## config.mk

```make
export PLATFORM = asap7
export DESIGN_NAME = ssram_byte_lsu_flat
export DESIGN_NICKNAME = d
export VERILOG_FILES = /design/src/rtl/ssram_byte_lsu_if.sv /design/src/rtl/ssram_byte_lsu.sv /design/src/flat_wrapper.sv
export SDC_FILE = /design/constraint.sdc
export NUM_CORES = 1
export LEC_CHECK = 0
export BUFFER_PORTS_ARGS = -buffer_cell BUFx3_ASAP7_75t_R
export CORE_AREA = 1.5 1.5 21.6 13.8
export CORNER = TC
export CTS_BUF_LIST = BUFx4_ASAP7_75t_R BUFx8_ASAP7_75t_R
export DETAILED_ROUTE_END_ITERATION = 6
export DIE_AREA = 0 0 23.1 15.3
export GPL_TIMING_DRIVEN = 0
export PLACE_DENSITY = 0.6
export SKIP_LAST_GASP = 1
export SLEW_MARGIN = 20
export SYNTH_ARGS = -nofsm -noshare
export SYNTH_HDL_FRONTEND = slang
export SYNTH_SLANG_ARGS = --single-unit
```

## constraint.sdc

```tcl
# times in ps, capacitances in fF
create_clock -name CLK -period 775 [get_ports CLK]
set_clock_uncertainty 20 [all_clocks]
set_input_delay 38.75 -clock CLK [delete_from_list [all_inputs] [get_ports CLK]]
set_output_delay 38.75 -clock CLK [all_outputs]
set_load 0.5 [all_outputs]
```

## src/rtl/ssram_byte_lsu_if.sv

```systemverilog
// Request/response handshake and byte-wide SRAM port of the ssram_byte_lsu sequencer.
// The slave modport is the sequencer; master is its requester plus the SRAM.
interface ssram_byte_lsu_if #(parameter int AW = 9);
  logic          req_valid;
  logic          req_ready;
  logic          req_we;
  logic [1:0]    req_size;
  logic          req_signed;
  logic [AW-1:0] req_addr;
  logic [31:0]   req_wdata;
  logic          rsp_valid;
  logic          rsp_err;
  logic [31:0]   rsp_rdata;
  logic          sram_cen;
  logic          sram_gwen;
  logic [AW-1:0] sram_a;
  logic [7:0]    sram_d;
  logic [7:0]    sram_q;

  modport slave (
    input  req_valid, req_we, req_size, req_signed, req_addr, req_wdata, sram_q,
    output req_ready, rsp_valid, rsp_err, rsp_rdata, sram_cen, sram_gwen, sram_a, sram_d
  );

  modport master (
    output req_valid, req_we, req_size, req_signed, req_addr, req_wdata, sram_q,
    input  req_ready, rsp_valid, rsp_err, rsp_rdata, sram_cen, sram_gwen, sram_a, sram_d
  );
endinterface

```

## src/rtl/ssram_byte_lsu.sv

```systemverilog
// Byte/half/word load-store sequencer in front of a byte-wide single-port SRAM.
// Splits each request into little-endian byte accesses, bounds-checks it and returns one response pulse.
module ssram_byte_lsu #(
  parameter int AW = 9
) (
  input logic             CLK,
  input logic             RSTN,
  ssram_byte_lsu_if.slave bus
);

  typedef enum logic [1:0] {
    S_IDLE  = 2'd0,
    S_ISSUE = 2'd1,
    S_DRAIN = 2'd2,
    S_RESP  = 2'd3
  } state_e;

  state_e        state_q, state_d;
  logic          we_q, we_d;
  logic [1:0]    size_q, size_d;
  logic          sgn_q, sgn_d;
  logic [AW-1:0] addr_q, addr_d;
  logic [31:0]   wdata_q, wdata_d;
  logic [1:0]    issue_q, issue_d;
  logic [1:0]    last_q, last_d;
  logic [1:0]    cap_q, cap_d;
  logic          pend_q, pend_d;
  logic [31:0]   rbuf_q, rbuf_d;
  logic          ready_q, ready_d;
  logic          rsp_valid_q, rsp_valid_d;
  logic          rsp_err_q, rsp_err_d;
  logic [31:0]   rsp_rdata_q, rsp_rdata_d;
  logic          cen_q, cen_d;
  logic          gwen_q, gwen_d;
  logic [AW-1:0] a_q, a_d;
  logic [7:0]    d_q, d_d;

  logic [31:0]   rmerge_s;
  logic [1:0]    nlast_s;
  logic [AW:0]   end_addr_s;
  logic          req_err_s;
  logic [1:0]    issue_nx_s;

  function automatic logic [7:0] byte_sel(input logic [31:0] w, input logic [1:0] lane);
    case (lane)
      2'd0:    byte_sel = w[7:0];
      2'd1:    byte_sel = w[15:8];
      2'd2:    byte_sel = w[23:16];
      2'd3:    byte_sel = w[31:24];
      default: byte_sel = 8'd0;
    endcase
  endfunction

  function automatic logic [31:0] byte_put(input logic [31:0] w, input logic [1:0] lane,
                                           input logic [7:0] b);
    logic [31:0] r;
    r = w;
    case (lane)
      2'd0:    r[7:0]   = b;
      2'd1:    r[15:8]  = b;
      2'd2:    r[23:16] = b;
      2'd3:    r[31:24] = b;
      default: r = w;
    endcase
    return r;
  endfunction

  function automatic logic [31:0] extend(input logic [31:0] r, input logic [1:0] size,
                                         input logic sgn);
    case (size)
      2'd0:    extend = sgn ? {{24{r[7]}}, r[7:0]}   : {24'd0, r[7:0]};
      2'd1:    extend = sgn ? {{16{r[15]}}, r[15:0]} : {16'd0, r[15:0]};
      default: extend = r;
    endcase
  endfunction

  // Next-state, request capture, load-byte capture and registered output values.
  always_comb begin
    state_d     = state_q;
    we_d        = we_q;
    size_d      = size_q;
    sgn_d       = sgn_q;
    addr_d      = addr_q;
    wdata_d     = wdata_q;
    issue_d     = issue_q;
    last_d      = last_q;
    ready_d     = 1'b0;
    rsp_valid_d = 1'b0;
    rsp_err_d   = 1'b0;
    rsp_rdata_d = 32'd0;
    cen_d       = 1'b0;
    gwen_d      = 1'b1;
    a_d         = '0;
    d_d         = 8'd0;
    issue_nx_s  = issue_q + 2'd1;

    // A read on the bus this cycle returns its byte in the next cycle.
    pend_d   = cen_q & gwen_q;
    rmerge_s = pend_q ? byte_put(rbuf_q, cap_q, bus.sram_q) : rbuf_q;
    rbuf_d   = rmerge_s;
    cap_d    = pend_q ? (cap_q + 2'd1) : cap_q;

    case (bus.req_size)
      2'd0:    nlast_s = 2'd0;
      2'd1:    nlast_s = 2'd1;
      default: nlast_s = 2'd3;
    endcase
    end_addr_s = {1'b0, bus.req_addr} + {{(AW-1){1'b0}}, nlast_s};
    req_err_s  = (bus.req_size == 2'd3) || end_addr_s[AW];

    case (state_q)
      S_IDLE: begin
        if (bus.req_valid && ready_q) begin
          we_d    = bus.req_we;
          size_d  = bus.req_size;
          sgn_d   = bus.req_signed;
          addr_d  = bus.req_addr;
          wdata_d = bus.req_wdata;
          last_d  = nlast_s;
          issue_d = 2'd0;
          cap_d   = 2'd0;
          rbuf_d  = 32'd0;
          if (req_err_s) begin
            state_d     = S_RESP;
            rsp_valid_d = 1'b1;
            rsp_err_d   = 1'b1;
          end else begin
            state_d = S_ISSUE;
            cen_d   = 1'b1;
            gwen_d  = ~bus.req_we;
            a_d     = bus.req_addr;
            d_d     = bus.req_we ? bus.req_wdata[7:0] : 8'd0;
          end
        end else begin
          ready_d = 1'b1;
        end
      end
      S_ISSUE: begin
        if (issue_q == last_q) begin
          if (we_q) begin
            state_d     = S_RESP;
            rsp_valid_d = 1'b1;
          end else begin
            state_d = S_DRAIN;
          end
        end else begin
          issue_d = issue_nx_s;
          cen_d   = 1'b1;
          gwen_d  = ~we_q;
          a_d     = addr_q + {{(AW-2){1'b0}}, issue_nx_s};
          d_d     = we_q ? byte_sel(wdata_q, issue_nx_s) : 8'd0;
        end
      end
      S_DRAIN: begin
        state_d     = S_RESP;
        rsp_valid_d = 1'b1;
        rsp_rdata_d = extend(rmerge_s, size_q, sgn_q);
      end
      S_RESP: begin
        state_d = S_IDLE;
        ready_d = 1'b1;
      end
      default: begin
        state_d = S_IDLE;
      end
    endcase
  end

  // State and output registers; reset aborts any sequence and idles the SRAM port at once.
  always_ff @(posedge CLK or negedge RSTN) begin
    if (!RSTN) begin
      state_q     <= S_IDLE;
      we_q        <= 1'b0;
      size_q      <= 2'd0;
      sgn_q       <= 1'b0;
      addr_q      <= '0;
      wdata_q     <= 32'd0;
      issue_q     <= 2'd0;
      last_q      <= 2'd0;
      cap_q       <= 2'd0;
      pend_q      <= 1'b0;
      rbuf_q      <= 32'd0;
      ready_q     <= 1'b0;
      rsp_valid_q <= 1'b0;
      rsp_err_q   <= 1'b0;
      rsp_rdata_q <= 32'd0;
      cen_q       <= 1'b0;
      gwen_q      <= 1'b1;
      a_q         <= '0;
      d_q         <= 8'd0;
    end else begin
      state_q     <= state_d;
      we_q        <= we_d;
      size_q      <= size_d;
      sgn_q       <= sgn_d;
      addr_q      <= addr_d;
      wdata_q     <= wdata_d;
      issue_q     <= issue_d;
      last_q      <= last_d;
      cap_q       <= cap_d;
      pend_q      <= pend_d;
      rbuf_q      <= rbuf_d;
      ready_q     <= ready_d;
      rsp_valid_q <= rsp_valid_d;
      rsp_err_q   <= rsp_err_d;
      rsp_rdata_q <= rsp_rdata_d;
      cen_q       <= cen_d;
      gwen_q      <= gwen_d;
      a_q         <= a_d;
      d_q         <= d_d;
    end
  end

  assign bus.req_ready = ready_q;
  assign bus.rsp_valid = rsp_valid_q;
  assign bus.rsp_err   = rsp_err_q;
  assign bus.rsp_rdata = rsp_rdata_q;
  assign bus.sram_cen  = cen_q;
  assign bus.sram_gwen = gwen_q;
  assign bus.sram_a    = a_q;
  assign bus.sram_d    = d_q;

endmodule
```

## src/flat_wrapper.sv

```systemverilog
// flat-port wrapper written by rule: the top's interface ports become plain ports
module ssram_byte_lsu_flat 
#(
  parameter int AW = 9
)
  (CLK, RSTN, bus_req_valid, bus_req_we, bus_req_size, bus_req_signed, bus_req_addr, bus_req_wdata, bus_sram_q, bus_req_ready, bus_rsp_valid, bus_rsp_err, bus_rsp_rdata, bus_sram_cen, bus_sram_gwen, bus_sram_a, bus_sram_d);
  ssram_byte_lsu_if #(.AW(AW)) bus_i ();
  input logic CLK;
  input logic RSTN;
  input wire logic [$bits(bus_i.req_valid)-1:0] bus_req_valid;
  input wire logic [$bits(bus_i.req_we)-1:0] bus_req_we;
  input wire logic [$bits(bus_i.req_size)-1:0] bus_req_size;
  input wire logic [$bits(bus_i.req_signed)-1:0] bus_req_signed;
  input wire logic [$bits(bus_i.req_addr)-1:0] bus_req_addr;
  input wire logic [$bits(bus_i.req_wdata)-1:0] bus_req_wdata;
  input wire logic [$bits(bus_i.sram_q)-1:0] bus_sram_q;
  output wire logic [$bits(bus_i.req_ready)-1:0] bus_req_ready;
  output wire logic [$bits(bus_i.rsp_valid)-1:0] bus_rsp_valid;
  output wire logic [$bits(bus_i.rsp_err)-1:0] bus_rsp_err;
  output wire logic [$bits(bus_i.rsp_rdata)-1:0] bus_rsp_rdata;
  output wire logic [$bits(bus_i.sram_cen)-1:0] bus_sram_cen;
  output wire logic [$bits(bus_i.sram_gwen)-1:0] bus_sram_gwen;
  output wire logic [$bits(bus_i.sram_a)-1:0] bus_sram_a;
  output wire logic [$bits(bus_i.sram_d)-1:0] bus_sram_d;
  assign bus_i.req_valid = bus_req_valid;
  assign bus_i.req_we = bus_req_we;
  assign bus_i.req_size = bus_req_size;
  assign bus_i.req_signed = bus_req_signed;
  assign bus_i.req_addr = bus_req_addr;
  assign bus_i.req_wdata = bus_req_wdata;
  assign bus_i.sram_q = bus_sram_q;
  assign bus_req_ready = bus_i.req_ready;
  assign bus_rsp_valid = bus_i.rsp_valid;
  assign bus_rsp_err = bus_i.rsp_err;
  assign bus_rsp_rdata = bus_i.rsp_rdata;
  assign bus_sram_cen = bus_i.sram_cen;
  assign bus_sram_gwen = bus_i.sram_gwen;
  assign bus_sram_a = bus_i.sram_a;
  assign bus_sram_d = bus_i.sram_d;
  ssram_byte_lsu #(.AW(AW)) u_core (.CLK(CLK), .RSTN(RSTN), .bus(bus_i));
endmodule
```

-- Word level (Yosys, flattened, before mapping)
Cells that the tools add are included.
- bitwise operators: 3
- reduce and logical (&&, ||, !) cells: 11
- $add $sub $neg: 4
- equal/unequal tests: 16
- mux-type cells: 50
- operator list (cell ; number):
    32-bit two-way mux ; 6
    8-bit two-way mux ; 9
    32-bit case mux with 2 select lines ; 1
    8-bit case mux with 4 select lines ; 1
    9-bit two-way mux ; 3
    9-bit case mux with 2 select lines ; 1
    2-bit two-way mux ; 8
    8-bit case mux with 2 select lines ; 1
    2-bit == test, second input constant ; 7
    1-bit two-way mux ; 13
    9-bit by 2-bit adder with 10-bit output ; 1
    2-bit by 1-bit == test with 1-bit output, second input constant ; 5
    2-bit zero test ; 5
    9-bit by 2-bit adder with 9-bit output ; 1
    2-bit case mux with 2 select lines ; 2
    2-bit case mux with 4 select lines ; 1
    1-bit case mux with 2 select lines ; 3
    2-bit by 1-bit adder with 2-bit output, second input constant ; 2
    2-bit by 1-bit != test with 1-bit output, second input constant ; 2
    2-bit AND reduction ; 2
    1-bit case mux with 3 select lines ; 1
    3-bit AND reduction ; 1
    2-bit == test ; 1
    2-bit != test, second input constant ; 1
    other kinds (5) ; 6
- logic and storage cells: 103
- bits in registers: 140
- output and inout port bits: 54
- bits of input ports: 56

-- Longest topological paths before layout
Gate-level depths: netlist of run 1.
- depth after elaboration: 7
- mapped depth: 7

-- Least setup slack after synthesis of run 1
No wires, ideal clock.
- path type: register -> register
- start: reg u_core.cap_q[0]
- end: reg u_core.rsp_rdata_q[21] (netlist: u_core.bus.rsp_rdata[21])
- stages on the path, launching flop included: 8
- clock period less this slack: 285.9 ps
- path buffers: 2
- arrival time: 247.1 ps
- slack: 489.1 ps
- cells stage by stage: DFFASRHQNx1 INVx3 OR3x1 BUFx6f AOI22x1 AND5x2 BUFx6f OA21x2
- longest elaborated chain between the ends: 6
- elaborated cells between the ends (all ways): 11
- those cells by class: eq/ne: 2; mux: 8; reduce/logical: 1
- ends and longest elaborated chain (item ; RTL line ; source):
    from (decl) ; ssram_byte_lsu.sv:26 ; logic [1:0] cap_q, cap_d;
    from (signal assigned) ; ssram_byte_lsu.sv:200 ; cap_q <= cap_d;
    2-bit by 1-bit == test with 1-bit output or 2-bit zero test (tied branches) ; ssram_byte_lsu.sv:58 ; case (lane)
    8-bit two-way mux ; ssram_byte_lsu.sv:58 ;
    32-bit two-way mux (*) ; ssram_byte_lsu.sv:99 ; rmerge_s = pend_q ? byte_put(rbuf_q, cap_q, bus.sram_q) : rbuf_q;
    32-bit two-way mux, on equally long branches ; ssram_byte_lsu.sv:72, ssram_byte_lsu.sv:71 ;
    32-bit case mux with 2 select lines (*) ; ssram_byte_lsu.sv:70 ; case (size)
    32-bit two-way mux (*) ; ssram_byte_lsu.sv:111 ; case (state_q)
    via u_core.rsp_rdata_d[21] ; ssram_byte_lsu.sv:32 ; logic [31:0] rsp_rdata_q, rsp_rdata_d;
    to (signal assigned) ; ssram_byte_lsu.sv:206 ; rsp_rdata_q <= rsp_rdata_d;
    to (decl) ; ssram_byte_lsu.sv:32 ;
Mark *: on every way through the listed nets, which the timed path passes. The rest lies on a longest branch.
A chain may end at the register's enable or synchronous reset.

-- Worst setup path after layout of run 1
- start: reg u_core.issue_q[1]
- end: reg u_core.a_q[5] (netlist: u_core.bus.sram_a[5])
- longest elaborated chain between the ends: 4
- elaborated cells between the ends (all ways): 5
- those cells by class: add/sub: 2; eq/ne: 1; mux: 2
- ends and longest elaborated chain (item ; RTL line ; source):
    from (decl) ; ssram_byte_lsu.sv:24 ; logic [1:0] issue_q, issue_d;
    from (signal assigned) ; ssram_byte_lsu.sv:198 ; issue_q <= issue_d;
    2-bit by 1-bit adder with 2-bit output ; ssram_byte_lsu.sv:95 ; issue_nx_s = issue_q + 2'd1;
    9-bit by 2-bit adder with 9-bit output ; ssram_byte_lsu.sv:150 ; a_d = addr_q + {{(AW-2){1'b0}}, issue_nx_s};
    9-bit two-way mux (*) ; ssram_byte_lsu.sv:139 ; if (issue_q == last_q) begin
    9-bit case mux with 2 select lines (*) ; ssram_byte_lsu.sv:111 ;
    via u_core.a_d[5] ; ssram_byte_lsu.sv:35 ; logic [AW-1:0] a_q, a_d;
    to (signal assigned) ; ssram_byte_lsu.sv:189 ; a_q <= '0;
    to (signal assigned) ; ssram_byte_lsu.sv:209 ; a_q <= a_d;
    to (decl) ; ssram_byte_lsu.sv:35 ;
Marked as above.

==> results.toml, run 1 <==
[worst_setup_path]
worst-path-buf-inv = 2
startpoint = "u_core.issue_q[1]"
r2r_cells = 6
worst-path-max-fanout = 10
path_delay_family = "flip-flops"
worstPathRequired_ps = 818
worst_path_max_delay_cell = "DFFASRHQNx1"
crit_arrival_ps = 370
r2r-end = "u_core.bus.sram_a[5]"
reg2reg_from = "u_core.issue_q[1]"
regToRegSetupSlack_ps = 448
start_kind = "flop"
cpPeakStageDelay_ps = 79
crit_chain = "INVx1 -> NAND2x1 -> AOI211x1 -> XNOR2x2 -> AO22x1 -> BUFx2"
worstSetupEndpointType = "flop"
path_class = "reg -> reg"

[power]
peakVddDrop_mv = 1.979
power.density_nw_per_um2 = 7672
leakage_nw = 97.07

[drt]
viasPerCell = 6.469
drc = 0
postRouteWirelength_mm = 2.420
wl_m4_um = 263
drtIter0Drc = 207
drt-wirelength-per-cell_um = 2.106
postRouteAntennaNets = 0
vias = 7433
wl_m2_mm = 1.031
dr.pass1.iters = 4
m3_length_mm = 1.020

[clocking]
clockRootBuffer = "BUFx4"
numCtsBuffers = 17
post_cts_resized = 0
htreeDepth = 4
max-clock-path-buffers = 2
clk_pin_slew_ps = 19
cts_sinks = 139
clk_latency_ps = 82
cts_tree = "done"

[floorplanning]
core_um2 = 244.1
die_w_um = 23.10
dieArea_um2 = 353.4
num_rows = 45
initial_core_util = 0.3904
pin_count = 110
die_h_um = 15.30

[placement]
hpwlAfterDp_mm = 1.610
io_buffers = 109
placed_area_um2 = 114.4
gp_congestion = 0.5415

[finish]
area_delta_synth_final_pct = 36.45
final_nets = 1102
final_cell_area_um2 = 130.0
drive_gt1_frac = 0.4712
diodes = 0

[synthesis]
synth.top_cells.by_count = "DFFASRHQNx1, INVx1, OA211x2"
synth.most_common_cell = "DFFASRHQNx1"
synth.distinct_cells = 32
yosys-top-cells-area = "DFFASRHQNx1, OA211x2, AO21x1"
synth_area_per_cell_um2 = 0.1522
async_flop_share = 1.000
yosysWarnings = 1
syn_inst = 626
seq_area_frac_synth = 0.5530
yosys.area.top_type = "DFFASRHQNx1"
synth_ff_type = "DFFASRHQNx1"
synth_top_area_share = 0.5530
yosys_register_bits = 139
synth_area_um2 = 95.28

[timing]
hold_violations = 0
fin_tns_setup_ps = 0
tightest_slew_ps = 183.0
rsz0062_at_grt = "no"
slew_violations = 0
fin_crit_ps = 327.1
maxSlewHeadroom = 0.4282
max_freq_ghz = 3.057
period_share = 0.4220
setup_viol_count_final = 0

[global_routing]
grt_pass1_vias = 6694
grt_overflow = 0
grt_pass1_wl_mm = 3.635
grt_max_degree = 58
grt_usage = 0.08331

[min_path]
hold_path.class = "in -> reg"
min_from = "bus_sram_q[1]"
hold_depth = 5
hold_end = "u_core.rbuf_q[25]"

[job]
drv_cap = 0

[status]
status = "finished, final reports clean"
-- sequential cells by signal, summed over array words and instances, names as in the netlist, 2 cells and up --
register,cells
u_core.addr_q,9
u_core.bus.rsp_rdata,32
u_core.bus.sram_a,9
u_core.bus.sram_d,8
u_core.cap_q,2
u_core.issue_q,2
u_core.rbuf_q,32
u_core.size_q,2
u_core.state_q,2
u_core.wdata_q,32
-- per-stage QoR --
| stage | instances | hold WS [ps] | setup WS, ps | power [mW] | utilization |
|---|---|---|---|---|---|
| 6_report | 1149 | 5.241 | 447.9 | 0.9975 | 0.5327 |
| 2_1_floorplan | 764 | -7.918 | 489.1 | 0.6926 | - |
| 3_3_place_gp | 963 | 40.82 | 468.2 | 0.7831 | 0.4649 |
| 5_1_grt | 1149 | 0.4241 | 437.0 | 1.033 | 0.5327 |
| 3_5_place_dp | 965 | 36.17 | 467.2 | 0.7870 | 0.4686 |
| 4_1_cts | 1148 | 0.6705 | 447.3 | 0.9977 | 0.5324 |
-- where the power goes --
part           total, mW  switching [mW]  internal [mW]
logic              0.459           0.204          0.256
registers          0.362          0.0514          0.310
clock network      0.177          0.0941         0.0824
-- repair_timing --
item	4_1_cts	5_1_grt
setup buffers	0	0
hold buffers	151	1
endpoints found under the hold margin	167	1
-- layout by cell type, fill, tap and decap left out, types with 5 or more instances in the layout --
cell type,Yosys,layout
DFFASRHQNx1,139,139
INVx1,96,96
INVx4,0,5
OR2x2,9,9
OA211x2,70,70
INVx5,0,5
AND2x2,34,34
BUFx8,0,16
BUFx2,30,182
AND3x1,6,6
NOR2x1,32,32
OR3x1,15,15
TIEHIx1,1,139
NAND2x1,49,49
AO21x1,60,60
BUFx3,2,110
AO32x1,5,5
OA21x2,44,44
AO22x1,5,5
-- worst max-delay path by stage --
stage | to | slack, ps | depth (start not counted)
2_1_floorplan | u_core.bus.rsp_rdata[21] | 489 | 7
3_3_place_gp | u_core.bus.rsp_rdata[21] | 468 | 7
3_5_place_dp | u_core.bus.rsp_rdata[21] | 467 | 7
4_1_cts | u_core.wdata_q[12] | 447 | 6
5_1_grt | u_core.wdata_q[12] | 437 | 6
6_report | u_core.bus.sram_a[5] | 448 | 6
-- layout make-up --
type                            count  area [µm²]
Fill cell                        1321       114.1
Sequential cell                   139       52.69
Multi-Input combinational cell    352       35.27
Timing Repair Buffer              263       21.52
Tie cell                          139       6.080
Inverter                           98       4.330
Buffer                             36       2.945
Clock buffer                       17       2.901
Tap cell                           90       2.624
Clock inverter                     15       1.648
-- tightest hold or removal path: stages --
cell and delay [ps]:
BUFx2 15, BUFx3 21, NOR2x1 12, AO21x1 20, NOR2x1 11
-- cells by family after synthesis --
| logic type | count (synthesis) | share of synthesized area |
|---|---|---|
| AO/OA/AOI/OAI | 191 | 0.2116 |
| XOR/XNOR | 8 | 0.01362 |
| buffers and inverters | 134 | 0.07636 |
| flip-flops | 139 | 0.5530 |
| other | 1 | 0.0004591 |
| AND/OR/NAND/NOR | 153 | 0.1449 |
-- metal layers --
metal,share of wire,GRT usage
M3,0.42,0.1416
M2,0.43,0.2168
M7,0,0
M4,0.11,0.02442
M5,0.043,0.02846
M6,0,0
Power figures use the tool's default switching activity.
==> inputs of run 2 (changes only) <==
- PLACE_DENSITY: 0.6 -> 0.63
- clock period: 775 -> 276 ps (I/O delays scaled with it)
==> results.toml, run 2 (synthesis gave the netlist of run 1 again) <==
[finish]
area_delta_synth_final_pct = 44.61
diodes = 0
instances_no_fill = 1246
layout_common_cells = "BUFx2, DFFASRHQNx1, TIEHIx1, BUFx3, INVx1"
fill_cells = 1254
drive_gt1_frac = 0.5199
layout_commonest_cell = "BUFx2"
final_nets = 1199

[timing]
hold_violations = 0
rsz0062_at_grt = "yes"
max_freq_ghz = 3.410
setup_ws_ps = -17.27
setup_viol_count_final = 20
fin_tns_setup_ps = -215.8
fin_crit_ps = 293.3
slew_violations = 0
tightest_slew_ps = 180.7
period_share = 1.063
maxSlewHeadroom = 0.4352

[clocking]
cts_tree = "done"
max-clock-path-buffers = 2
numCtsBuffers = 17
clk_latency_ps = 80
clk_pin_slew_ps = 17
clockRootBuffer = "BUFx4"
cts_sinks = 139
htreeDepth = 4

[global_routing]
grt_pass1_vias = 7290
grt_pass1_wl_mm = 3.760
grt_max_degree = 53
grt_usage = 0.08486
grt_overflow = 0

[worst_setup_path]
reg2reg_from = "u_core.pend_q"
worst-path-max-fanout = 7
crit_arrival_ps = 332
r2r_cells = 6
worstPathRequired_ps = 315
path_class = "reg -> reg"
regToRegSetupSlack_ps = -17
r2r-end = "u_core.bus.rsp_rdata[27]"
worstSetupEndpointType = "flop"
start_kind = "flop"

[placement]
io_buffers = 109
gp_congestion = 0.5442
hpwlAfterDp_mm = 1.633
placed_cells = 965

[floorplanning]
die_w_um = 23.10
dieArea_um2 = 353.4
num_rows = 45
core_um2 = 244.1
pin_count = 110
die_h_um = 15.30
initial_core_util = 0.3904

[drt]
vias = 8067
wl_m4_um = 286
wl_m2_mm = 1.005
viasPerCell = 6.474
drtIter0Drc = 196
postRouteAntennaNets = 0
drc = 0
postRouteWirelength_mm = 2.507
drt-wirelength-per-cell_um = 2.012
dr.pass1.iters = 4
m3_length_mm = 1.119

[power]
peakVddDrop_mv = 6.264
leakage_nw = 106.0
power.density_nw_per_um2 = 20510

[min_path]
hold_depth = 6
min_from = "bus_req_wdata[31]"
hold_end = "u_core.wdata_q[31]"
hold_path.class = "in -> reg"

[job]
drv_cap = 0

[status]
status = "complete, but fails checks"
failed_checks = "setup timing"
run 2: changes by cell type in the layout (fill, tap and decap cells not counted), moves of 2 or more:
| cell | before | now |
|---|---|---|
| BUFx2 | 182 | 249 |
| BUFx3 | 110 | 131 |
| BUFx4 | 1 | 3 |
| BUFx4f | 0 | 2 |
| BUFx6f | 4 | 10 |
| INVx2 | 1 | 6 |
| INVx3 | 3 | 6 |
| INVx4 | 5 | 1 |
| INVx5 | 5 | 2 |
| INVx6 | 2 | 0 |
run 2: metal layers:
layer	global-route usage	up-vias	part of all wire
M7	0	-	0
M6	0	0	0
M5	0.02450	0	0.038
M4	0.02758	90	0.11
M3	0.1556	567	0.45
M2	0.2091	4443	0.40
M1	-	2967	-
run 2: cell type report:
cell class	instances	area (µm²)	share of cell area
buffer	35	3.266	0.02370
tap	90	2.624	0.01905
inverter	98	4.345	0.03153
clock buffer	20	3.281	0.02381
multi-input combinational	353	35.58	0.2582
clock inverter	12	0.8894	0.006455
tie	139	6.080	0.04413
sequential	139	52.69	0.3824
timing repair buffer	360	29.03	0.2107
run 2: what timing repair did:
action	in CTS	in global routing
setup endpoints to repair	84	78
pin swaps	17	5
hold buffers	204	27
cloned	1	1
setup buffers	12	5
gates resized for setup	16	10
hold endpoints to repair	222	15
run 2: where the power goes:
part / internal (mW) / switching [mW] / leakage (nW)
clock network: 0.242 / 0.236 / 5.36
registers: 0.872 / 0.134 / 22.6
logic: 0.746 / 0.595 / 78.1
run 2: worst max-delay path, cell delays in order, from the launching register on:
cell and delay [ps]:
DFFASRHQNx1 80, OR3x1 39, BUFx6f 21, AOI22x1 15, AND5x2 43, BUFx6f 25, OA21x2 25
run 2: how the worst max path moves through the flow:
stage                         start                       end  slack (ps)  depth (start not counted)
finish                u_core.pend_q  u_core.bus.rsp_rdata[27]         -17                          6
global route        u_core.cap_q[0]  u_core.bus.rsp_rdata[28]         -20                          7
CTS                   u_core.pend_q  u_core.bus.rsp_rdata[22]         -16                          6
detailed placement  u_core.cap_q[0]  u_core.bus.rsp_rdata[27]         -35                          7
global placement    u_core.cap_q[0]  u_core.bus.rsp_rdata[26]         -33                          7
floorplan           u_core.cap_q[0]  u_core.bus.rsp_rdata[21]          -3                          7
run 2: through the flow:
step           hold WS (ps)  area, µm²    util  power (mW)  setup WS [ps]
5_1_grt              0.2703      137.8  0.5645       2.930         -20.46
6_report              4.432      137.8  0.5645       2.826         -17.27
3_3_place_gp          17.05      113.5  0.4651       2.200         -33.46
3_5_place_dp          8.084      114.4  0.4688       2.212         -34.59
2_1_floorplan        -32.87      101.3       -       1.945         -3.072
4_1_cts              -32.19      135.1  0.5536       2.796         -16.15
==> inputs of run 3 (changes only) <==
- PLACE_DENSITY: 0.63 -> 0.6
- SETUP_SLACK_MARGIN: unset -> 15.0
- clock period: 276 -> 310 ps (I/O delays scaled with it)
==> results.toml, run 3 (synthesis gave the netlist of run 1 again) <==
[status]
status = "finished, final reports clean"

[worst_setup_path]
worst-path-max-fanout = 8
regToRegSetupSlack_ps = 15
start_kind = "flop"
path_class = "reg -> reg"
crit_arrival_ps = 337
reg2reg_from = "u_core.cap_q[0]"
r2r_cells = 4
worstSetupEndpointType = "flop"
worstPathRequired_ps = 352
r2r-end = "u_core.bus.rsp_rdata[10]"

[finish]
final_nets = 1209
diodes = 0
post-route-util = 0.5667
drive_gt1_frac = 0.5206
area_delta_synth_final_pct = 45.16
layout_common_cells = "BUFx2, DFFASRHQNx1, TIEHIx1, BUFx3, INVx1"
layout_commonest_cell = "BUFx2"

[power]
combPwrFrac = 0.470
power_mw = 2.528
leakage_nw = 106.3
p_int_mw = 1.647
switching_share = 0.3485
peakVddDrop_mv = 5.049
power.density_nw_per_um2 = 18280
power_switching_mw = 0.8810
p_seq_frac = 0.355
clockPowerShare = 0.175

[clocking]
numCtsBuffers = 17
cts_tree = "done"
max-clock-path-buffers = 2
cts_sinks = 139
htreeDepth = 4
clockRootBuffer = "BUFx4"
clk_latency_ps = 82
clk_pin_slew_ps = 19

[drt]
vias = 7936
postRouteWirelength_mm = 2.477
dr.pass1.iters = 4
wl_m2_mm = 1.028
drt-wirelength-per-cell_um = 1.972
drc = 0
viasPerCell = 6.318
m3_length_mm = 1.097
postRouteAntennaNets = 0
drtIter0Drc = 218
wl_m4_um = 244

[job]
drv_cap = 0

[timing]
hold_violations = 0
fin_crit_ps = 295.0
maxSlewHeadroom = 0.3245
max_freq_ghz = 3.390
tightest_slew_ps = 216.1
rsz0062_at_grt = "yes"
slew_violations = 0
setup_viol_count_final = 0
period_share = 0.9517
fin_tns_setup_ps = 0

[placement]
gp_congestion = 0.5415
hpwlAfterDp_mm = 1.610
io_buffers = 109

[floorplanning]
die_w_um = 23.10
core_um2 = 244.1
pin_count = 110
num_rows = 45
die_h_um = 15.30
initial_core_util = 0.3904
dieArea_um2 = 353.4

[min_path]
hold_depth = 6
min_from = "bus_req_wdata[7]"
hold_path.class = "in -> reg"
hold_end = "u_core.bus.sram_d[7]"

[global_routing]
grt_pass1_wl_mm = 3.673
grt_pass1_vias = 7100
grt_overflow = 0
grt_usage = 0.08276
grt_max_degree = 58
==> run 3: changes by cell type in the layout (fill, tap and decap cells not counted), sizes merged <==
cell,change
INV,+2
CKINVDC,+1
BUF,+8
AND2,-1
==> run 3: per-stage QoR <==
step | instances | cell area, µm² | worst slack (ps) | hold slack (ps)
after detailed placement | 965 | 114.4 | 2.211 | 12.92
after floorplan | 764 | 101.3 | 24.09 | -31.17
after global placement | 963 | 113.5 | 3.211 | 18.81
after global routing | 1256 | 138.3 | 7.244 | 0.9697
after CTS | 1208 | 134.5 | 14.20 | -35.41
final | 1256 | 138.3 | 14.97 | 3.854
==> run 3: how the worst max path moves through the flow <==
stage                               start                       end  slack [ps]
final                     u_core.cap_q[0]  u_core.bus.rsp_rdata[10]          15
after global routing      u_core.cap_q[0]  u_core.bus.rsp_rdata[21]           7
after CTS                   u_core.pend_q  u_core.bus.rsp_rdata[21]          14
after detailed placement  u_core.cap_q[0]  u_core.bus.rsp_rdata[21]           2
after global placement    u_core.cap_q[0]  u_core.bus.rsp_rdata[21]           3
after floorplan           u_core.cap_q[0]  u_core.bus.rsp_rdata[21]          24
==> run 3: power groups by stage <==
stage	logic [mW]	registers [mW]	clock network (mW)
6_report	1.19	0.896	0.442
5_1_grt	1.25	0.907	0.462
4_1_cts	1.15	0.898	0.444
3_5_place_dp	1.05	0.915	0
3_3_place_gp	1.04	0.914	0
2_1_floorplan	0.833	0.899	0
==> run 3: critical path, cell delays in order (launching register included) <==
cell,delay (ps)
DFFASRHQNx1,79
AND3x1,49
OA21x2,33
AND4x1,56
OA21x2,36
==> run 3: timing repair <==
action                                 4_1_cts  5_1_grt
pin swaps                                    1        7
setup endpoints to repair                   53       73
hold buffers                               204       39
endpoints found under the hold margin      273       21
gates resized for setup                      3        6
cloned                                       0        1
setup buffers                                7        8
==> run 3: final cells by class <==
class | instances | area (µm²)
fill | 1269 | 105.8
sequential | 139 | 52.69
multi-input combinational | 352 | 35.27
timing repair buffer | 370 | 29.66
tie | 139 | 6.080
inverter | 98 | 4.345
buffer | 36 | 3.091
clock buffer | 17 | 2.901
tap | 90 | 2.624
clock inverter | 15 | 1.648
==> run 3: per-layer routing <==
layer	share of wire	vias to the layer above	track usage
M1	-	2986	-
M2	0.42	4362	0.2100
M3	0.44	495	0.1447
M4	0.099	93	0.02354
M5	0.043	0	0.02975
M6	0	0	0
M7	0	-	0
